This run uses the IHP SG13G2 PDK with a modified .lib file. The gates' delay, capacitance and power values were changed, so the results differ from those of the original IHP SG13G2. The other PDK files (.lef, .gds, wire RC) are unchanged.

===== src/rtl/fp_arith_pkg.sv =====
// Shared arithmetic definitions: FSM state encoding and default operand width
// used by the shift-add multiplier and the restoring divider.
package fp_arith_pkg;

    localparam int DEFAULT_N = 4;

    typedef enum logic [1:0] {
        IDLE = 2'd0,
        RUN  = 2'd1,
        DONE = 2'd2
    } fsm_state_t;

endpackage


===== src/rtl/fp_shift_add_mult.sv =====
// Sequential shift-add multiplier reconstructing a dividend: result = q*b + rem.
// Fixed latency of N RUN cycles, one-cycle done pulse, result held until the next completion.
module fp_shift_add_mult
    import fp_arith_pkg::*;
#(
    parameter int N = DEFAULT_N
) (
    input  logic           clk,
    input  logic           rst,
    input  logic           start,
    input  logic [N-1:0]   q,
    input  logic [N-1:0]   b,
    input  logic [N-1:0]   rem,
    output logic [2*N-1:0] result,
    output logic           busy,
    output logic           done
);

    localparam int            CW        = $clog2(N + 1);
    localparam logic [CW-1:0] LAST_ITER = CW'(N - 1);

    fsm_state_t     state_r;
    fsm_state_t     state_next_s;
    logic [N-1:0]   mplier_r;
    logic [N-1:0]   mcand_r;
    logic [2*N-1:0] acc_r;
    logic [2*N-1:0] addend_s;
    logic [2*N-1:0] acc_sum_s;
    logic [2*N-1:0] result_r;
    logic [CW-1:0]  cnt_r;
    logic           busy_r;
    logic           done_r;
    logic           last_iter_s;

    assign last_iter_s = (cnt_r == LAST_ITER);

    // Single 2N-bit adder: accumulate the multiplicand weighted by the current bit position.
    always_comb begin
        addend_s = {(2*N){1'b0}};
        if (mplier_r[0]) begin
            addend_s = {{N{1'b0}}, mcand_r} << cnt_r;
        end else begin
            addend_s = {(2*N){1'b0}};
        end
        acc_sum_s = acc_r + addend_s;
    end

    // Next-state logic for the IDLE/RUN/DONE controller.
    always_comb begin
        state_next_s = state_r;
        case (state_r)
            IDLE: begin
                if (start) begin
                    state_next_s = RUN;
                end else begin
                    state_next_s = IDLE;
                end
            end
            RUN: begin
                if (last_iter_s) begin
                    state_next_s = DONE;
                end else begin
                    state_next_s = RUN;
                end
            end
            DONE:    state_next_s = IDLE;
            default: state_next_s = IDLE;
        endcase
    end

    // State, datapath and registered status outputs.
    always_ff @(posedge clk) begin
        if (rst) begin
            state_r  <= IDLE;
            mplier_r <= {N{1'b0}};
            mcand_r  <= {N{1'b0}};
            acc_r    <= {(2*N){1'b0}};
            cnt_r    <= {CW{1'b0}};
            result_r <= {(2*N){1'b0}};
            busy_r   <= 1'b0;
            done_r   <= 1'b0;
        end else begin
            state_r <= state_next_s;
            busy_r  <= (state_next_s == RUN);
            done_r  <= (state_next_s == DONE);
            case (state_r)
                IDLE: begin
                    if (start) begin
                        mplier_r <= q;
                        mcand_r  <= b;
                        acc_r    <= {{N{1'b0}}, rem};
                        cnt_r    <= {CW{1'b0}};
                    end
                end
                RUN: begin
                    // Always N iterations, so latency is independent of operand values.
                    acc_r    <= acc_sum_s;
                    mplier_r <= mplier_r >> 1;
                    cnt_r    <= cnt_r + CW'(1);
                    if (last_iter_s) begin
                        result_r <= acc_sum_s;
                    end
                end
                default: begin
                end
            endcase
        end
    end

    assign result = result_r;
    assign busy   = busy_r;
    assign done   = done_r;

endmodule


===== config.mk =====
export PLATFORM = ihp-sg13g2
export DESIGN_NAME = fp_shift_add_mult
export DESIGN_NICKNAME = d
export VERILOG_FILES = /design/src/rtl/fp_arith_pkg.sv /design/src/rtl/fp_shift_add_mult.sv
export SDC_FILE = /design/constraint.sdc
export NUM_CORES = 1
export LEC_CHECK = 0
export ABC_AREA = 1
export BUFFER_PORTS_ARGS = -buffer_cell sg13g2_buf_2
export CELL_PAD_IN_SITES_DETAIL_PLACEMENT = 0
export CELL_PAD_IN_SITES_GLOBAL_PLACEMENT = 1
export CORE_MARGIN = 20
export CORE_UTILIZATION = 45
export DETAILED_ROUTE_END_ITERATION = 10
export LIB_FILES = /design/modified/sg13g2_stdcell_typ_1p20V_25C.lib
export MAX_ROUTING_LAYER = Metal4
export PLACE_DENSITY_LB_ADDON = 0.05
export SETUP_SLACK_MARGIN = 0.4
export SYNTH_ARGS = -nofsm -noshare
export SYNTH_HDL_FRONTEND = slang
export SYNTH_SLANG_ARGS = --single-unit
export TNS_END_PERCENT = 100

===== constraint.sdc =====
create_clock -name clk -period 2.1 [get_ports clk]
set_input_delay 0.42 -clock clk [delete_from_list [all_inputs] [get_ports clk]]
set_output_delay 0.42 -clock clk [all_outputs]
set_load 0.02 [all_outputs]

===== ihp-sg13g2_excerpts/config.mk =====
# Some lines of ihp-sg13g2/config.mk
# A value set with ?= is a default, which the design's own settings replace.
export DONT_USE_CELLS += \
sg13g2_lgcp_1 \
sg13g2_sighold \
sg13g2_slgcp_1 \
sg13g2_dfrbp_2
export IO_PLACER_V ?= Metal2
export IO_PLACER_H ?= Metal3
export MIN_ROUTING_LAYER    ?= Metal2
export MAX_ROUTING_LAYER    ?= Metal5

===== ihp-sg13g2_excerpts/tech.lef =====
# Some lines of ihp-sg13g2/lef/sg13g2_tech.lef
LAYER Metal1
  TYPE ROUTING ;
  DIRECTION HORIZONTAL ;
  PITCH 0.42 ;
  WIDTH 0.16 ;
END Metal1
LAYER Metal2
  TYPE ROUTING ;
  DIRECTION VERTICAL ;
  PITCH 0.48 ;
  WIDTH 0.20 ;
END Metal2
LAYER Metal3
  TYPE ROUTING ;
  DIRECTION HORIZONTAL ;
  PITCH 0.42 ;
  WIDTH 0.20 ;
END Metal3
LAYER Metal4
  TYPE ROUTING ;
  DIRECTION VERTICAL ;
  PITCH 0.48 ;
  WIDTH 0.20 ;
END Metal4
LAYER Metal5
  TYPE ROUTING ;
  DIRECTION HORIZONTAL ;
  PITCH 0.42 ;
  WIDTH 0.20 ;
END Metal5
# Some lines of ihp-sg13g2/lef/sg13g2_stdcell.lef
SITE CoreSite
  CLASS CORE ;
  SIZE 0.48 BY 3.78 ;
END CoreSite

===== ihp-sg13g2_excerpts/setRC.tcl =====
# Some lines of ihp-sg13g2/setRC.tcl
# Resistance in kohm and capacitance in pF, per um of wire. Final timing uses extracted values instead.
set_layer_rc -layer Metal2 -resistance 2.53519E-03 -capacitance 1.69121E-04
set_layer_rc -layer Metal3 -resistance 1.54329E-03 -capacitance 1.82832E-04
set_layer_rc -layer Metal4 -resistance 6.31424E-04 -capacitance 1.66454E-04
set_layer_rc -layer Metal5 -resistance 6.84051E-04 -capacitance 8.57431E-05
set_wire_rc -signal -resistance 2.07259E-03 -capacitance 1.73072E-04
set_wire_rc -clock -resistance 2.48603E-03 -capacitance 1.44812E-04

===== ihp-sg13g2_excerpts/modified/cells.lib =====
/* modified .lib: these are not the original PDK's values */
/* An excerpt, not the whole library; the values are the modified ones that the flow read. It holds,
   for a selection of cell families, the type with the most total area after synthesis (run 1). Some
   cells of the worst setup path after layout (run 1) are included. Some of that path's arcs have
   their delay table, with only the index points near the path's slews and loads. The other tables
   are samples, cut to their first index points. Everything else is left out. */
/* /design/modified/sg13g2_stdcell_typ_1p20V_25C.lib (modified) */
library (sg13g2_stdcell_typ_1p20V_25C) {
  delay_model : table_lookup;
  capacitive_load_unit (1,pf);
  leakage_power_unit : "1pW";
  time_unit : "1ns";
  voltage_unit : "1V";
  input_threshold_pct_fall : 50;
  input_threshold_pct_rise : 50;
  nom_voltage : 1.2;
  output_threshold_pct_fall : 50;
  output_threshold_pct_rise : 50;
  slew_lower_threshold_pct_fall : 20;
  slew_lower_threshold_pct_rise : 20;
  slew_upper_threshold_pct_fall : 80;
  slew_upper_threshold_pct_rise : 80;
  power_lut_template (POWER_7x7ds1) {
    variable_1 : input_transition_time;
    variable_2 : total_output_net_capacitance;
  }
  lu_table_template (TIMING_DELAY_7x7ds1) {
    variable_1 : input_net_transition;
    variable_2 : total_output_net_capacitance;
  }
  power_lut_template (passive_POWER_7x1ds1) {
    variable_1 : input_transition_time;
  }
  cell (sg13g2_a21oi_1) {
    area : 9.072;
    cell_leakage_power : 77.8444;
    pin (Y) {
      direction : "output";
      function : "!((A1*A2)+B1)";
      max_capacitance : 0.3;
      internal_power () {
        related_pin : "B1";
        rise_power (POWER_7x7ds1) {
          index_1 ("0.0186, 0.0966, 0.174");
          index_2 ("0.001, 0.0234");
          values ( \
            "0.00306464, 0.00367611", \
            "0.00298341, 0.00333601", \
            "0.00319386, 0.0032314" \
          );
        }
      }
    }
    pin (A1) {
      direction : "input";
      capacitance : 0.00298378;
    }
    pin (A2) {
      direction : "input";
      capacitance : 0.003019;
    }
    pin (B1) {
      direction : "input";
      capacitance : 0.00284951;
    }
  }
  cell (sg13g2_a21oi_2) {
    area : 14.5152;
    pin (Y) {
      direction : "output";
      function : "!((A1*A2)+B1)";
      max_capacitance : 0.6;
      timing () {
        related_pin : "A2";
        timing_sense : negative_unate;
        timing_type : combinational;
        cell_fall (TIMING_DELAY_7x7ds1) {
          index_1 ("0.0186, 0.0966, 0.174, 0.3294");
          index_2 ("0.001, 0.0468, 0.078");
          values ( \
            "0.0342091, 0.115857, 0.169735", \
            "0.0577084, 0.147262, 0.201567", \
            "0.0727747, 0.174367, 0.230919", \
            "0.0934836, 0.219131, 0.282243" \
          );
        }
      }
    }
    pin (A1) {
      direction : "input";
      capacitance : 0.00575491;
    }
    pin (A2) {
      direction : "input";
      capacitance : 0.00601948;
    }
    pin (B1) {
      direction : "input";
      capacitance : 0.00558371;
    }
  }
  cell (sg13g2_and3_2) {
    area : 12.7008;
    cell_leakage_power : 293.735;
    pin (X) {
      direction : "output";
      function : "(A*B*C)";
      max_capacitance : 0.6;
      timing () {
        related_pin : "A";
        timing_sense : positive_unate;
        timing_type : combinational;
        cell_rise (TIMING_DELAY_7x7ds1) {
          index_1 ("0.0186, 0.0966");
          index_2 ("0.001, 0.0468");
          values ( \
            "0.1143, 0.204652", \
            "0.14962, 0.240652" \
          );
        }
      }
    }
    pin (A) {
      direction : "input";
      capacitance : 0.00303981;
    }
    pin (B) {
      direction : "input";
      capacitance : 0.00300351;
    }
    pin (C) {
      direction : "input";
      capacitance : 0.00300813;
    }
  }
  cell (sg13g2_buf_16) {
    area : 45.36;
    cell_leakage_power : 1759.45;
    pin (X) {
      direction : "output";
      function : "A";
      max_capacitance : 4.8;
    }
    pin (A) {
      direction : "input";
      capacitance : 0.0155154;
    }
  }
  cell (sg13g2_buf_2) {
    area : 9.072;
    pin (X) {
      direction : "output";
      function : "A";
      max_capacitance : 0.6;
      timing () {
        related_pin : "A";
        timing_sense : positive_unate;
        timing_type : combinational;
        cell_fall (TIMING_DELAY_7x7ds1) {
          index_1 ("0.0966, 0.174");
          index_2 ("0.001, 0.0468");
          values ( \
            "0.0973287, 0.160149", \
            "0.121182, 0.185907" \
          );
        }
      }
    }
    pin (A) {
      direction : "input";
      capacitance : 0.00238353;
    }
  }
  cell (sg13g2_dfrbpq_1) {
    area : 48.9888;
    cell_leakage_power : 326.73;
    pin (Q) {
      direction : "output";
      function : "IQ";
      max_capacitance : 0.3;
    }
    pin (CLK) {
      direction : "input";
      capacitance : 0.00285277;
      internal_power () {
        rise_power (passive_POWER_7x1ds1) {
          index_1 ("0.0186, 0.0966, 0.174");
          values ( \
            "0.0134771, 0.0130058, 0.013038" \
          );
        }
      }
    }
    pin (D) {
      direction : "input";
      capacitance : 0.00146221;
    }
    pin (RESET_B) {
      direction : "input";
      capacitance : 0.00523926;
    }
    ff (IQ,IQN) {
      clear : "RESET_B'";
      clocked_on : "CLK";
      next_state : "D";
    }
  }
  cell (sg13g2_dfrbpq_2) {
    area : 50.8032;
    pin (Q) {
      direction : "output";
      function : "IQ";
      max_capacitance : 0.6;
      timing () {
        related_pin : "CLK";
        timing_sense : non_unate;
        timing_type : rising_edge;
        cell_fall (TIMING_DELAY_7x7ds1) {
          index_1 ("0.0186, 0.0966, 0.174");
          index_2 ("0.0468, 0.078");
          values ( \
            "0.265836, 0.306504", \
            "0.309342, 0.350054", \
            "0.338701, 0.379419" \
          );
        }
      }
    }
    pin (CLK) {
      direction : "input";
      capacitance : 0.00286243;
    }
    pin (D) {
      direction : "input";
      capacitance : 0.00146598;
    }
    pin (RESET_B) {
      direction : "input";
      capacitance : 0.00528464;
    }
    ff (IQ,IQN) {
      clear : "RESET_B'";
      clocked_on : "CLK";
      next_state : "D";
    }
  }
  cell (sg13g2_inv_1) {
    area : 5.4432;
    cell_leakage_power : 61.7431;
    pin (Y) {
      direction : "output";
      function : "!(A)";
      max_capacitance : 0.3;
      timing () {
        related_pin : "A";
        timing_sense : negative_unate;
        timing_type : combinational;
        cell_rise (TIMING_DELAY_7x7ds1) {
          index_1 ("0.0186, 0.0966");
          index_2 ("0.001, 0.0234");
          values ( \
            "0.0176856, 0.0730113", \
            "0.0342567, 0.109546" \
          );
        }
      }
    }
    pin (A) {
      direction : "input";
      capacitance : 0.00358431;
    }
  }
  cell (sg13g2_nand2_1) {
    area : 7.2576;
    cell_leakage_power : 61.7467;
    pin (Y) {
      direction : "output";
      function : "!(A*B)";
      max_capacitance : 0.3;
      internal_power () {
        related_pin : "B";
        rise_power (POWER_7x7ds1) {
          index_1 ("0.0186, 0.0966, 0.174");
          index_2 ("0.001, 0.0234, 0.039");
          values ( \
            "0.0022826, 0.00245524, 0.00242636", \
            "0.00210409, 0.00229595, 0.00230203", \
            "0.00224022, 0.00222379, 0.00226721" \
          );
        }
      }
    }
    pin (A) {
      direction : "input";
      capacitance : 0.00354969;
    }
    pin (B) {
      direction : "input";
      capacitance : 0.00366309;
    }
  }
  cell (sg13g2_nand2_2) {
    area : 10.8864;
    pin (Y) {
      direction : "output";
      function : "!(A*B)";
      max_capacitance : 0.6;
      timing () {
        related_pin : "A";
        timing_sense : negative_unate;
        timing_type : combinational;
        cell_fall (TIMING_DELAY_7x7ds1) {
          index_1 ("0.0186, 0.0966");
          index_2 ("0.001, 0.0468, 0.078");
          values ( \
            "0.0285918, 0.132342, 0.200835", \
            "0.0501241, 0.174982, 0.244307" \
          );
        }
      }
    }
    pin (A) {
      direction : "input";
      capacitance : 0.00687769;
    }
    pin (B) {
      direction : "input";
      capacitance : 0.00702715;
    }
  }
  cell (sg13g2_nor2_1) {
    area : 7.2576;
    cell_leakage_power : 79.6066;
    pin (Y) {
      direction : "output";
      function : "!(A+B)";
      max_capacitance : 0.3;
    }
    pin (A) {
      direction : "input";
      capacitance : 0.00304068;
    }
    pin (B) {
      direction : "input";
      capacitance : 0.00291906;
    }
  }
  cell (sg13g2_nor2_2) {
    area : 10.8864;
    pin (Y) {
      direction : "output";
      function : "!(A+B)";
      max_capacitance : 0.3;
      timing () {
        related_pin : "A";
        timing_sense : negative_unate;
        timing_type : combinational;
        cell_fall (TIMING_DELAY_7x7ds1) {
          index_1 ("0.0966, 0.174");
          index_2 ("0.001, 0.0234, 0.039");
          values ( \
            "0.0655125, 0.123234, 0.152345", \
            "0.0845391, 0.160516, 0.197091" \
          );
        }
      }
    }
    pin (A) {
      direction : "input";
      capacitance : 0.00580332;
    }
    pin (B) {
      direction : "input";
      capacitance : 0.00560432;
    }
  }
  cell (sg13g2_o21ai_1) {
    area : 9.072;
    cell_leakage_power : 151.968;
    pin (Y) {
      direction : "output";
      function : "!((A1+A2)*B1)";
      max_capacitance : 0.3;
      timing () {
        related_pin : "A2";
        timing_sense : negative_unate;
        timing_type : combinational;
        cell_rise (TIMING_DELAY_7x7ds1) {
          index_1 ("0.0186, 0.0966");
          index_2 ("0.001, 0.0234");
          values ( \
            "0.0502961, 0.186073", \
            "0.0755918, 0.216713" \
          );
        }
      }
    }
    pin (A1) {
      direction : "input";
      capacitance : 0.00343898;
    }
    pin (A2) {
      direction : "input";
      capacitance : 0.00340741;
    }
    pin (B1) {
      direction : "input";
      capacitance : 0.00327382;
    }
  }
  cell (sg13g2_or3_1) {
    area : 12.7008;
    pin (X) {
      direction : "output";
      function : "(A+B+C)";
      max_capacitance : 0.3;
      timing () {
        related_pin : "C";
        timing_sense : positive_unate;
        timing_type : combinational;
        cell_fall (TIMING_DELAY_7x7ds1) {
          index_1 ("0.0186, 0.0966");
          index_2 ("0.001, 0.0234, 0.039");
          values ( \
            "0.078848, 0.131152, 0.158038", \
            "0.0989135, 0.151673, 0.178347" \
          );
        }
      }
    }
    pin (A) {
      direction : "input";
      capacitance : 0.00334656;
    }
    pin (B) {
      direction : "input";
      capacitance : 0.00326064;
    }
    pin (C) {
      direction : "input";
      capacitance : 0.00309997;
    }
  }
  cell (sg13g2_or4_1) {
    area : 14.5152;
    cell_leakage_power : 135.279;
    pin (X) {
      direction : "output";
      function : "(A+B+C+D)";
      max_capacitance : 0.3;
    }
    pin (A) {
      direction : "input";
      capacitance : 0.00333833;
    }
    pin (B) {
      direction : "input";
      capacitance : 0.00322132;
    }
    pin (C) {
      direction : "input";
      capacitance : 0.00317906;
    }
    pin (D) {
      direction : "input";
      capacitance : 0.00307315;
    }
  }
  cell (sg13g2_tiehi) {
    area : 7.2576;
    cell_leakage_power : 38.3236;
    pin (L_HI) {
      direction : "output";
      function : "1";
    }
  }
  cell (sg13g2_xnor2_1) {
    area : 14.5152;
    cell_leakage_power : 177.238;
    pin (Y) {
      direction : "output";
      function : "!(A^B)";
      max_capacitance : 0.3;
      timing () {
        related_pin : "A";
        timing_sense : non_unate;
        timing_type : combinational;
        cell_rise (TIMING_DELAY_7x7ds1) {
          index_1 ("0.0186, 0.0966");
          index_2 ("0.001, 0.0234");
          values ( \
            "0.0549401, 0.188279", \
            "0.0827572, 0.220769" \
          );
        }
      }
    }
    pin (A) {
      direction : "input";
      capacitance : 0.0075332;
    }
    pin (B) {
      direction : "input";
      capacitance : 0.00681834;
    }
  }
}

# results with the modified .lib
After elaboration in Yosys (flattened, before gate mapping)
Index checks and enable logic that the tools add are counted.
{ "classes": {"addsub": 2, "n_eq_ne": 5, "shift": 1, "mux": 10, "reduce_logical": 5} }
{ "op_table": {"columns": ["op", "n"], "rows": [
  ["$mux 8", 2],
  ["$pmux 8 s2", 1],
  ["$add 8x8->8", 1],
  ["$pmux 4 s2", 1],
  ["$shl 4x3->8", 1],
  ["$pmux 3 s2", 1],
  ["$reduce_and 2->1", 3],
  ["$eq 2x1->1 const B", 2],
  ["$mux 4", 1],
  ["$pmux 2 s2", 1],
  ["$add 3x1->3 const B", 1],
  ["$eq 3x2->1 const B", 1],
  ["$mux 3", 1],
  ["$eq 2x2->1 const B", 1],
  ["$logic_not 2->1", 1],
  ["$mux 2", 1],
  ["$ne 2x2->1 const B", 1],
  ["$reduce_bool 2->1", 1],
  ["$mux 1", 1]
]} }
{ "word_totals": {"regBits": 31, "input_bits": 15} }

Depth between registers and ports, before layout
Gate-level depths: netlist (run 1).
{ "depth": {"depth_word": 4, "ltp_mapped": 14} }

Worst setup path before layout (run 1)
No wires, ideal clock.
{ "synth_path": {"path_type": "register to register", "startpoint": "register cnt_r[0]", "endpoint": "register result_r[6], in the netlist result[6]", "arrival_time_ns": 1.345, "t_required_ns": 1.956, "slack_ns": 0.611, "path_stages_with_launch": 14, "n_path_buf": 1, "period_less_slack_ns": 1.489, "cell_sequence": "dfrbpq_1 -> buf_16 -> nand2_2 -> a21oi_2 -> a21oi_1 -> o21ai_1 -> a21oi_2 -> o21ai_1 -> a21oi_2 -> o21ai_1 -> nand2b_1 -> a21oi_2 -> a21oi_2 -> nor2_2"} }
{ "synth_via": {"elab_chain_len": 3} }
{ "synth_lines": {"columns": ["item", "line_no", "source"], "rows": [
  ["start, declared", "fp_shift_add_mult.sv:30", "logic [CW-1:0] cnt_r;"],
  ["start signal, assigned", "fp_shift_add_mult.sv:78", "cnt_r <= {CW{1'b0}};"],
  ["start signal, assigned", "fp_shift_add_mult.sv:92", "cnt_r <= {CW{1'b0}};"],
  ["start signal, assigned", "fp_shift_add_mult.sv:99", "cnt_r <= cnt_r + CW'(1);"],
  ["$shl 4x3->8", "fp_shift_add_mult.sv:41", "addend_s = {{N{1'b0}}, mcand_r} << cnt_r;"],
  ["$mux 8", "fp_shift_add_mult.sv:40", "if (mplier_r[0]) begin"],
  ["$add 8x8->8", "fp_shift_add_mult.sv:45", "acc_sum_s = acc_r + addend_s;"],
  ["end signal, assigned", "fp_shift_add_mult.sv:79", "result_r <= {(2*N){1'b0}};"],
  ["end signal, assigned", "fp_shift_add_mult.sv:101", "result_r <= acc_sum_s;"],
  ["end, declared", "fp_shift_add_mult.sv:29", "logic [2*N-1:0] result_r;"]
]} }
Several ways; a longest one is shown, not always the timed one.
A chain may end at the register's enable or synchronous reset.

Final worst setup path (run 1)
Same ends and word-level chain as after synthesis.

The excerpt's cells in the synthesized netlist (run 1)
{ "synth_cell_usage": {"columns": ["cell", "n", "total_area_um2"], "rows": [
  ["dfrbpq_1", 29, 1420.7],
  ["nand2_1", 34, 246.8],
  ["a21oi_1", 24, 217.7],
  ["o21ai_1", 18, 163.3],
  ["inv_1", 28, 152.4],
  ["nor2_1", 15, 108.9],
  ["a21oi_2", 7, 101.6],
  ["buf_16", 2, 90.7],
  ["xnor2_1", 5, 72.6],
  ["nand2_2", 5, 54.4],
  ["or4_1", 2, 29.0],
  ["nor2_2", 2, 21.8],
  ["and3_2", 1, 12.7],
  ["or3_1", 1, 12.7],
  ["tiehi", 1, 7.3],
  ["types not in the excerpt (13)", 43, 451.5],
  ["total", 217, 3164.0]
]} }

Worst setup path after layout (run 1), arc by arc
Extracted parasitics: loads include the wires, and delays are computed at the effective capacitance, not at the whole load.
{ "layout_launch": {"path_type": "register to register", "launch_clk_at_ns": 0.2140} }
{ "layout_arcs": {"columns": ["cell", "pins", "edges", "input_wire_delay_ns", "in_slew_ns", "output_load_pF", "cell_delay_ns"], "rows": [
  ["dfrbpq_2", "CLK to Q", "rise to fall", 0.0000, 0.0356, 0.0560, 0.2871],
  ["buf_2", "A to X", "fall to fall", 0.0004, 0.1096, 0.0079, 0.1109],
  ["o21ai_1", "A2 to Y", "fall to rise", 0.0001, 0.0282, 0.0109, 0.1139],
  ["nor2_2", "A to Y", "rise to fall", 0.0001, 0.1197, 0.0117, 0.1013],
  ["or3_1", "C to X", "fall to fall", 0.0001, 0.0630, 0.0073, 0.1049],
  ["nand2_2", "A to Y", "fall to rise", 0.0000, 0.0319, 0.0076, 0.0348],
  ["nand2_2", "A to Y", "rise to fall", 0.0000, 0.0338, 0.0070, 0.0469],
  ["o21ai_1", "A1 to Y", "fall to rise", 0.0000, 0.0359, 0.0105, 0.1206],
  ["a21oi_2", "A2 to Y", "rise to fall", 0.0002, 0.1179, 0.0141, 0.0884],
  ["o21ai_1", "A2 to Y", "fall to rise", 0.0002, 0.0681, 0.0177, 0.1700],
  ["nand2b_1", "A_N to Y", "rise to rise", 0.0002, 0.1756, 0.0104, 0.1386],
  ["a21oi_2", "A2 to Y", "rise to fall", 0.0001, 0.0737, 0.0061, 0.0606],
  ["a21oi_2", "B1 to Y", "fall to rise", 0.0000, 0.0384, 0.0065, 0.0533],
  ["nor2_2", "B to Y", "rise to fall", 0.0001, 0.0481, 0.0028, 0.0399]
]} }
{ "layout_path_end": {"arrival_time_ns": 1.6866, "t_required_ns": 2.1734, "slack_ns": 0.4868} }

# results with the modified .lib
==> flow_summary.json, run 1 <==
{
  "layout.nets": 311,
  "end_kind": "flip-flop",
  "start_util": 0.477,
  "cts_inserted_buffers": 9,
  "muxShareOfSynthArea": 0,
  "clock_tree.root_cell": "buf_4",
  "worst_slew_pin_slew_ps": 219,
  "cp_slowest_cell": "dfrbpq_2",
  "syn_to_final_growth_pct": 21.1,
  "wl_um": 6020,
  "avgSynthCellArea_um2": 14.6,
  "wl_per_cell_um": 20.3,
  "antenna_found_initial": 0,
  "nFillCells": 402,
  "drv_slew": 0,
  "drive_above_1_share": 0.219,
  "cts_buffer_depth": 2,
  "syn-cell-area_mm2": 0.00316,
  "worstPathCellList": "buf_2, o21ai_1, nor2_2, or3_1, nand2_2, nand2_2, o21ai_1, a21oi_2, o21ai_1, nand2b_1, a21oi_2, a21oi_2, nor2_2",
  "num_rows": 21,
  "seqPwrFrac": 0.674,
  "antenna_left": 0,
  "grt-ovfl-total": 0,
  "p_clk_frac": 0.240,
  "fin_cells": 297,
  "synth_compound_area_frac": 0.210,
  "setup_violations": 0,
  "swShare": 0.162,
  "yosys.area_share.simple": 0.200,
  "cts.sinks": 29,
  "status": "finished, final reports clean",
  "finalCritPeriodShare": 0.768,
  "power.leakage_nw": 134,
  "yosysWarnings": 1,
  "core_area_mm2": 0.00663,
  "drv_fanout": 0,
  "grt_use_total": 0.0783,
  "boundaryPins": 25,
  "dp_hpwl_um": 4750,
  "hold_viol_final": 0,
  "ys_ff_latch": 29,
  "worstPathArrival_ps": 1690,
  "drt_iter0_drc": 74,
  "cts_tree": "done",
  "via_count": 1568,
  "fmax_ghz": 0.620,
  "peakVddDrop_uv": 2010,
  "cts.clk_slew.worst_paths_ps": 40,
  "tap_cells": 0,
  "final_area_mm2": 0.00383,
  "synth_cell_type_count": 28,
  "startpoint_type": "flip-flop",
  "grt_pass1_vias": 1604,
  "grt_pass1_wl_um": 9450,
  "post_drt_via_cell_ratio": 5.28,
  "final_cell_mix": "nand2_1, tiehi, inv_1",
  "globalplace.congestion": 0.610,
  "htree_levels": 3,
  "drc": 0,
  "cp.buffers_inverters": 1,
  "holdBufCountCts": 0,
  "synthXorXnorAreaFrac": 0.0321,
  "placed_cell_area_mm2": 0.00355,
  "crit_type": "reg -> reg",
  "relSlewSlack": 0.913,
  "post-route-min-period_ps": 1610,
  "cp.required_ps": 2170,
  "fp.dieH_um": 124,
  "power.density_mw_per_mm2": 370,
  "p_int_w": 0.00119,
  "setup_tns_ps": 0,
  "dr_wl_metal4_um": 78,
  "wl_metal2_um": 3250,
  "final_common_cell": "nand2_1",
  "crit_family": "compound AO/OA/AOI/OAI gates",
  "p_comb_frac": 0.086,
  "fin_worst_skew_ps": 5.95,
  "hp-class": "reg -> reg",
  "max_stage_delay_ps": 290,
  "cap_violations": 0,
  "dieArea_mm2": 0.0153,
  "grt_setup_unrepaired": "true",
  "firstDrtPassIters": 4,
  "ys_seq_area_frac": 0.449,
  "grt_max_degree": 9,
  "insertion_delay_ps": 220,
  "wl_metal3_um": 2690,
  "die_w_um": 124,
  "syn_inst": 217,
  "diodes": 0,
  "cp_max_fo": 7,
  "dp_cells": 275,
  "p_total_w": 0.00142,
  "synth_comb_area_leader": "compound AO/OA/AOI/OAI gates",
  "io_buffers": 24,
  "p_sw_w": 0.000230
}
[per-stage QoR]
| step | hold slack (ps) | utilization | setup slack (ps) |
|---|---|---|---|
| after floorplan | 303 | - | 611 |
| after global placement | 320 | 0.536 | 371 |
| after detailed placement | 324 | 0.536 | 327 |
| after CTS | 336 | 0.564 | 438 |
| after global routing | 349 | 0.578 | 379 |
| final | 331 | 0.578 | 487 |
[Yosys cell counts (all sizes together)]
master	number	area, um^2
o21ai	18	163
a21oi	31	319
nand2	39	301
tiehi	1	7.26
a22oi	8	86.8
or3	1	12.7
and3	1	12.7
nor3	2	18.1
nor2	17	131
nand3	5	45.4
nor2b	3	27.2
and2	1	9.07
a21o	3	38.1
buf	7	127
dfrbpq	29	1420
a221oi	4	58.1
xor2	2	29.0
xnor2	5	72.6
inv	33	210
nand2b	3	27.2
or2	2	18.1
or4	2	29.0
[registers in the layout, indices dropped and copies added, names as in the netlist]
register and cells:
cnt_r 3, result 8, mcand_r 4, state_r 2, acc_r 8, mplier_r 4
[power groups by stage]
stage	registers, W	clock network, W	logic (W)
after floorplan	0.000959	0	0.0000916
after global routing	0.000957	0.000372	0.000136
after detailed placement	0.000965	0	0.000114
after global placement	0.000965	0	0.000114
final	0.000956	0.000340	0.000122
after CTS	0.000956	0.000346	0.000114
[cell families (layout without fill, tap and decap cells)]
logic type      Yosys count  in the layout
simple gates             76             76
compound gates           64             64
buf+inv                  40             92
flops                    29             29
xor+xnor                  7              7
other cells               1             29
[path summary, 6_finish.rpt]
check | start | endpoint | slack [ps] | depth (start not counted)
hold reg to reg | mplier_r[3] | mplier_r[2] | 330 | 2
setup reg to reg | cnt_r[0] | result[6] | 490 | 13
hold / removal | mplier_r[3] | mplier_r[2] | 330 | 2
setup / recovery | cnt_r[0] | result[6] | 490 | 13
[worst min-delay path, delay by kind of cell (launching register included)]
kind | cells | cell delay [ps]
flip-flops | 1 | 210
AND/OR/NAND/NOR | 1 | 40
AO/OA/AOI/OAI | 1 | 40
[final cells by class]
cell class | instances | area [um^2] | share of cell area
Inverter | 33 | 214 | 0.0559
Sequential cell | 29 | 1430 | 0.373
Timing Repair Buffer | 47 | 394 | 0.103
Tie cell | 29 | 210 | 0.0549
Clock buffer | 12 | 174 | 0.0455
Multi-Input combinational cell | 147 | 1410 | 0.368
[per-layer routing]
metal	part of all wire	vias up	track usage
Metal4	0.013	0	0
Metal2	0.54	685	0.138
Metal1	-	869	-
Metal5	0	-	-
Metal3	0.45	14	0.0921
[what timing repair did]
item,CTS,global route
setup buffers,1,9
pin swaps,2,14
resized for setup,2,7
setup endpoints to repair,5,6
Power figures use the tool's default switching activity.
==> run 2: changes to the inputs <==
--- a/config.mk
+++ b/config.mk
@@ -5,12 +5,12 @@
 export SDC_FILE = /design/constraint.sdc
 export NUM_CORES = 1
 export LEC_CHECK = 0
-export ABC_AREA = 1
+export ABC_AREA = 0
 export BUFFER_PORTS_ARGS = -buffer_cell sg13g2_buf_2
 export CELL_PAD_IN_SITES_DETAIL_PLACEMENT = 0
 export CELL_PAD_IN_SITES_GLOBAL_PLACEMENT = 1
 export CORE_MARGIN = 20
-export CORE_UTILIZATION = 45
+export CORE_UTILIZATION = 46
 export DETAILED_ROUTE_END_ITERATION = 10
 export LIB_FILES = /design/modified/sg13g2_stdcell_typ_1p20V_25C.lib
 export MAX_ROUTING_LAYER = Metal4
==> constraint.sdc (replaced) <==
create_clock -name clk -period 1.58 [get_ports clk]
set_input_delay 0.316 -clock clk [delete_from_list [all_inputs] [get_ports clk]]
set_output_delay 0.316 -clock clk [all_outputs]
set_load 0.02 [all_outputs]
# results with the modified .lib
==> run 2 against run 1 <==
Effect of this change: the flow now finishes with violations (negative setup slack); critical path depth fell by 1; register-to-register slack got worse by 680 ps; clock-buffer cell count rose by 4; area after synthesis rose by 17%; total power rose by 41%; first-iteration DRC count rose to 2.8 times the previous value; critical path type unchanged; critical endpoint is now acc_r[7]; largest cell class is now multi-input gates.
==> flow_summary.json, run 2 <==
{
  "drv_fanout": 0,
  "ys_seq_area_frac": 0.385,
  "worstHoldStart": "b[1]",
  "setup_violations": 8,
  "fin_cells": 407,
  "wl_um": 8890,
  "cp.required_ps": 1660,
  "regToRegEndpoint": "acc_r[7]",
  "via_count": 2259,
  "dp_hpwl_um": 6160,
  "yosysMostFrequentCell": "nor2_1",
  "power.leakage_nw": 135,
  "drc": 0,
  "post-route-min-period_ps": 1770,
  "cts_buffer_depth": 2,
  "peakVddDrop_uv": 7130,
  "drv_slew": 0,
  "cap_violations": 0,
  "crit_type": "reg -> reg",
  "startpoint_type": "flip-flop",
  "setup_tns_ps": -1280,
  "io_buffers": 24,
  "grt-ovfl-total": 0,
  "num_rows": 22,
  "status": "finished, violations left",
  "hold_viol_final": 0,
  "synth_top_area_frac": 0.385,
  "syn_inst": 263,
  "diodes": 0,
  "grt_use_total": 0.101,
  "core_area_mm2": 0.00742,
  "final_common_cell": "buf_1",
  "holdPathEnd": "mcand_r[1]",
  "synth_cell_type_count": 32,
  "synthFlopType": "dfrbpq_1",
  "ys_ff_latch": 29,
  "cts.sinks": 29,
  "failed_checks": "negative setup slack",
  "r2r-start": "cnt_r[2]",
  "firstDrtPassIters": 4,
  "antenna_left": 0,
  "grt_pass1_wl_um": 13500,
  "htree_levels": 3,
  "dieArea_mm2": 0.0168,
  "tap_cells": 0,
  "drt_iter0_drc": 210,
  "start_util": 0.497,
  "fp.dieH_um": 130,
  "r2r_setup_slack_ps": -190,
  "hp-class": "in -> reg",
  "dp_cells": 366,
  "hold_depth": 3,
  "antenna_found_initial": 0,
  "finalCritPeriodShare": 1.12,
  "cts_inserted_buffers": 9,
  "drive_above_1_share": 0.317,
  "insertion_delay_ps": 220,
  "cp_max_fo": 4,
  "fin_util": 0.727,
  "cts_tree": "done",
  "yosysWarnings": 1,
  "syn_to_final_growth_pct": 46.3,
  "die_w_um": 130,
  "fmax_ghz": 0.564,
  "cts.clk_slew.worst_paths_ps": 40,
  "holdBufCountCts": 0,
  "yosys-top-cells-count": "nor2_1, nand2_1, dfrbpq_1",
  "avgSynthCellArea_um2": 14.0,
  "clock_tree.root_cell": "buf_4",
  "layout.nets": 417,
  "yosysTopAreaCell": "dfrbpq_1",
  "relSlewSlack": 0.892,
  "yosys-top-cells-area": "dfrbpq_1, nor2_1, nand2_1",
  "power.density_mw_per_mm2": 371,
  "globalplace.congestion": 0.582,
  "worst_slew_pin_slew_ps": 271,
  "final_cell_mix": "buf_1, buf_2, nand2_1, tiehi, nor2_1",
  "fin_worst_skew_ps": 4.48,
  "grt_setup_unrepaired": "true",
  "wl_per_cell_um": 21.8,
  "reg2reg_depth": 12,
  "boundaryPins": 25,
  "fin_ws_ps": -193,
  "grt_pass1_vias": 2222,
  "worstPathArrival_ps": 1850,
  "post_drt_via_cell_ratio": 5.55,
  "syn-cell-area_mm2": 0.00369,
  "end_kind": "flip-flop",
  "grt_max_degree": 9,
  "place_ws_ps": -181
}
## run 2: power breakdown
group / internal (W) / switching (W)
logic: 0.000129 / 0.000120
clock network: 0.000289 / 0.000197
registers: 0.00125 / 0.0000180
## run 2: repair_timing
| action | CTS | global route |
|---|---|---|
| resized for setup | 33 | 47 |
| setup endpoints to repair | 23 | 27 |
| setup buffers | 18 | 7 |
| pin swaps | 17 | 16 |
## run 2: how the worst max path moves through the flow
stage	from	end	slack [ps]	cells past startpoint
floorplan	cnt_r[1]	result[5]	-170	10
global placement	cnt_r[2]	result[5]	-110	10
detailed placement	cnt_r[2]	result[5]	-180	10
CTS	cnt_r[2]	acc_r[7]	-130	12
global route	cnt_r[2]	acc_r[7]	-310	12
finish	cnt_r[2]	acc_r[7]	-190	12
## run 2: per-layer routing
metal	wire (um)	global-route usage
Metal2	4920	0.194
Metal3	3420	0.108
Metal5	0	-
Metal4	551	0.000577
## run 2: logic make-up after synthesis
logic type | share of synthesized area
mux | 0.0349
compound gates | 0.158
xor+xnor | 0.0354
flops | 0.385
other cells | 0.00197
buf+inv | 0.0694
simple gates | 0.315
## run 2: through the flow
stage | total power, W | hold slack (ps) | cell area [um^2]
floorplan | 0.00140 | 319 | 3950
global placement | 0.00146 | 317 | 4490
detailed placement | 0.00146 | 326 | 4490
CTS | 0.00196 | 254 | 5000
global route | 0.00207 | 254 | 5400
finish | 0.00200 | 262 | 5400
## run 2: layout make-up
class	count	area, um^2
Clock buffer	16	203
Fill cell	363	2030
Inverter	10	68.9
Multi-Input combinational cell	206	2180
Sequential cell	29	1430
Tie cell	29	210
Timing Repair Buffer	117	1300
## run 2: worst max-delay path, cell delays in order (launching register included)
cell	delay (ps)
dfrbpq_2	230
buf_8	80
nor2b_2	130
nand3_1	160
a221oi_1	150
a221oi_1	100
a221oi_1	200
buf_2	130
nand2_2	40
a221oi_1	120
buf_2	120
nand4_1	100
nand3_1	60
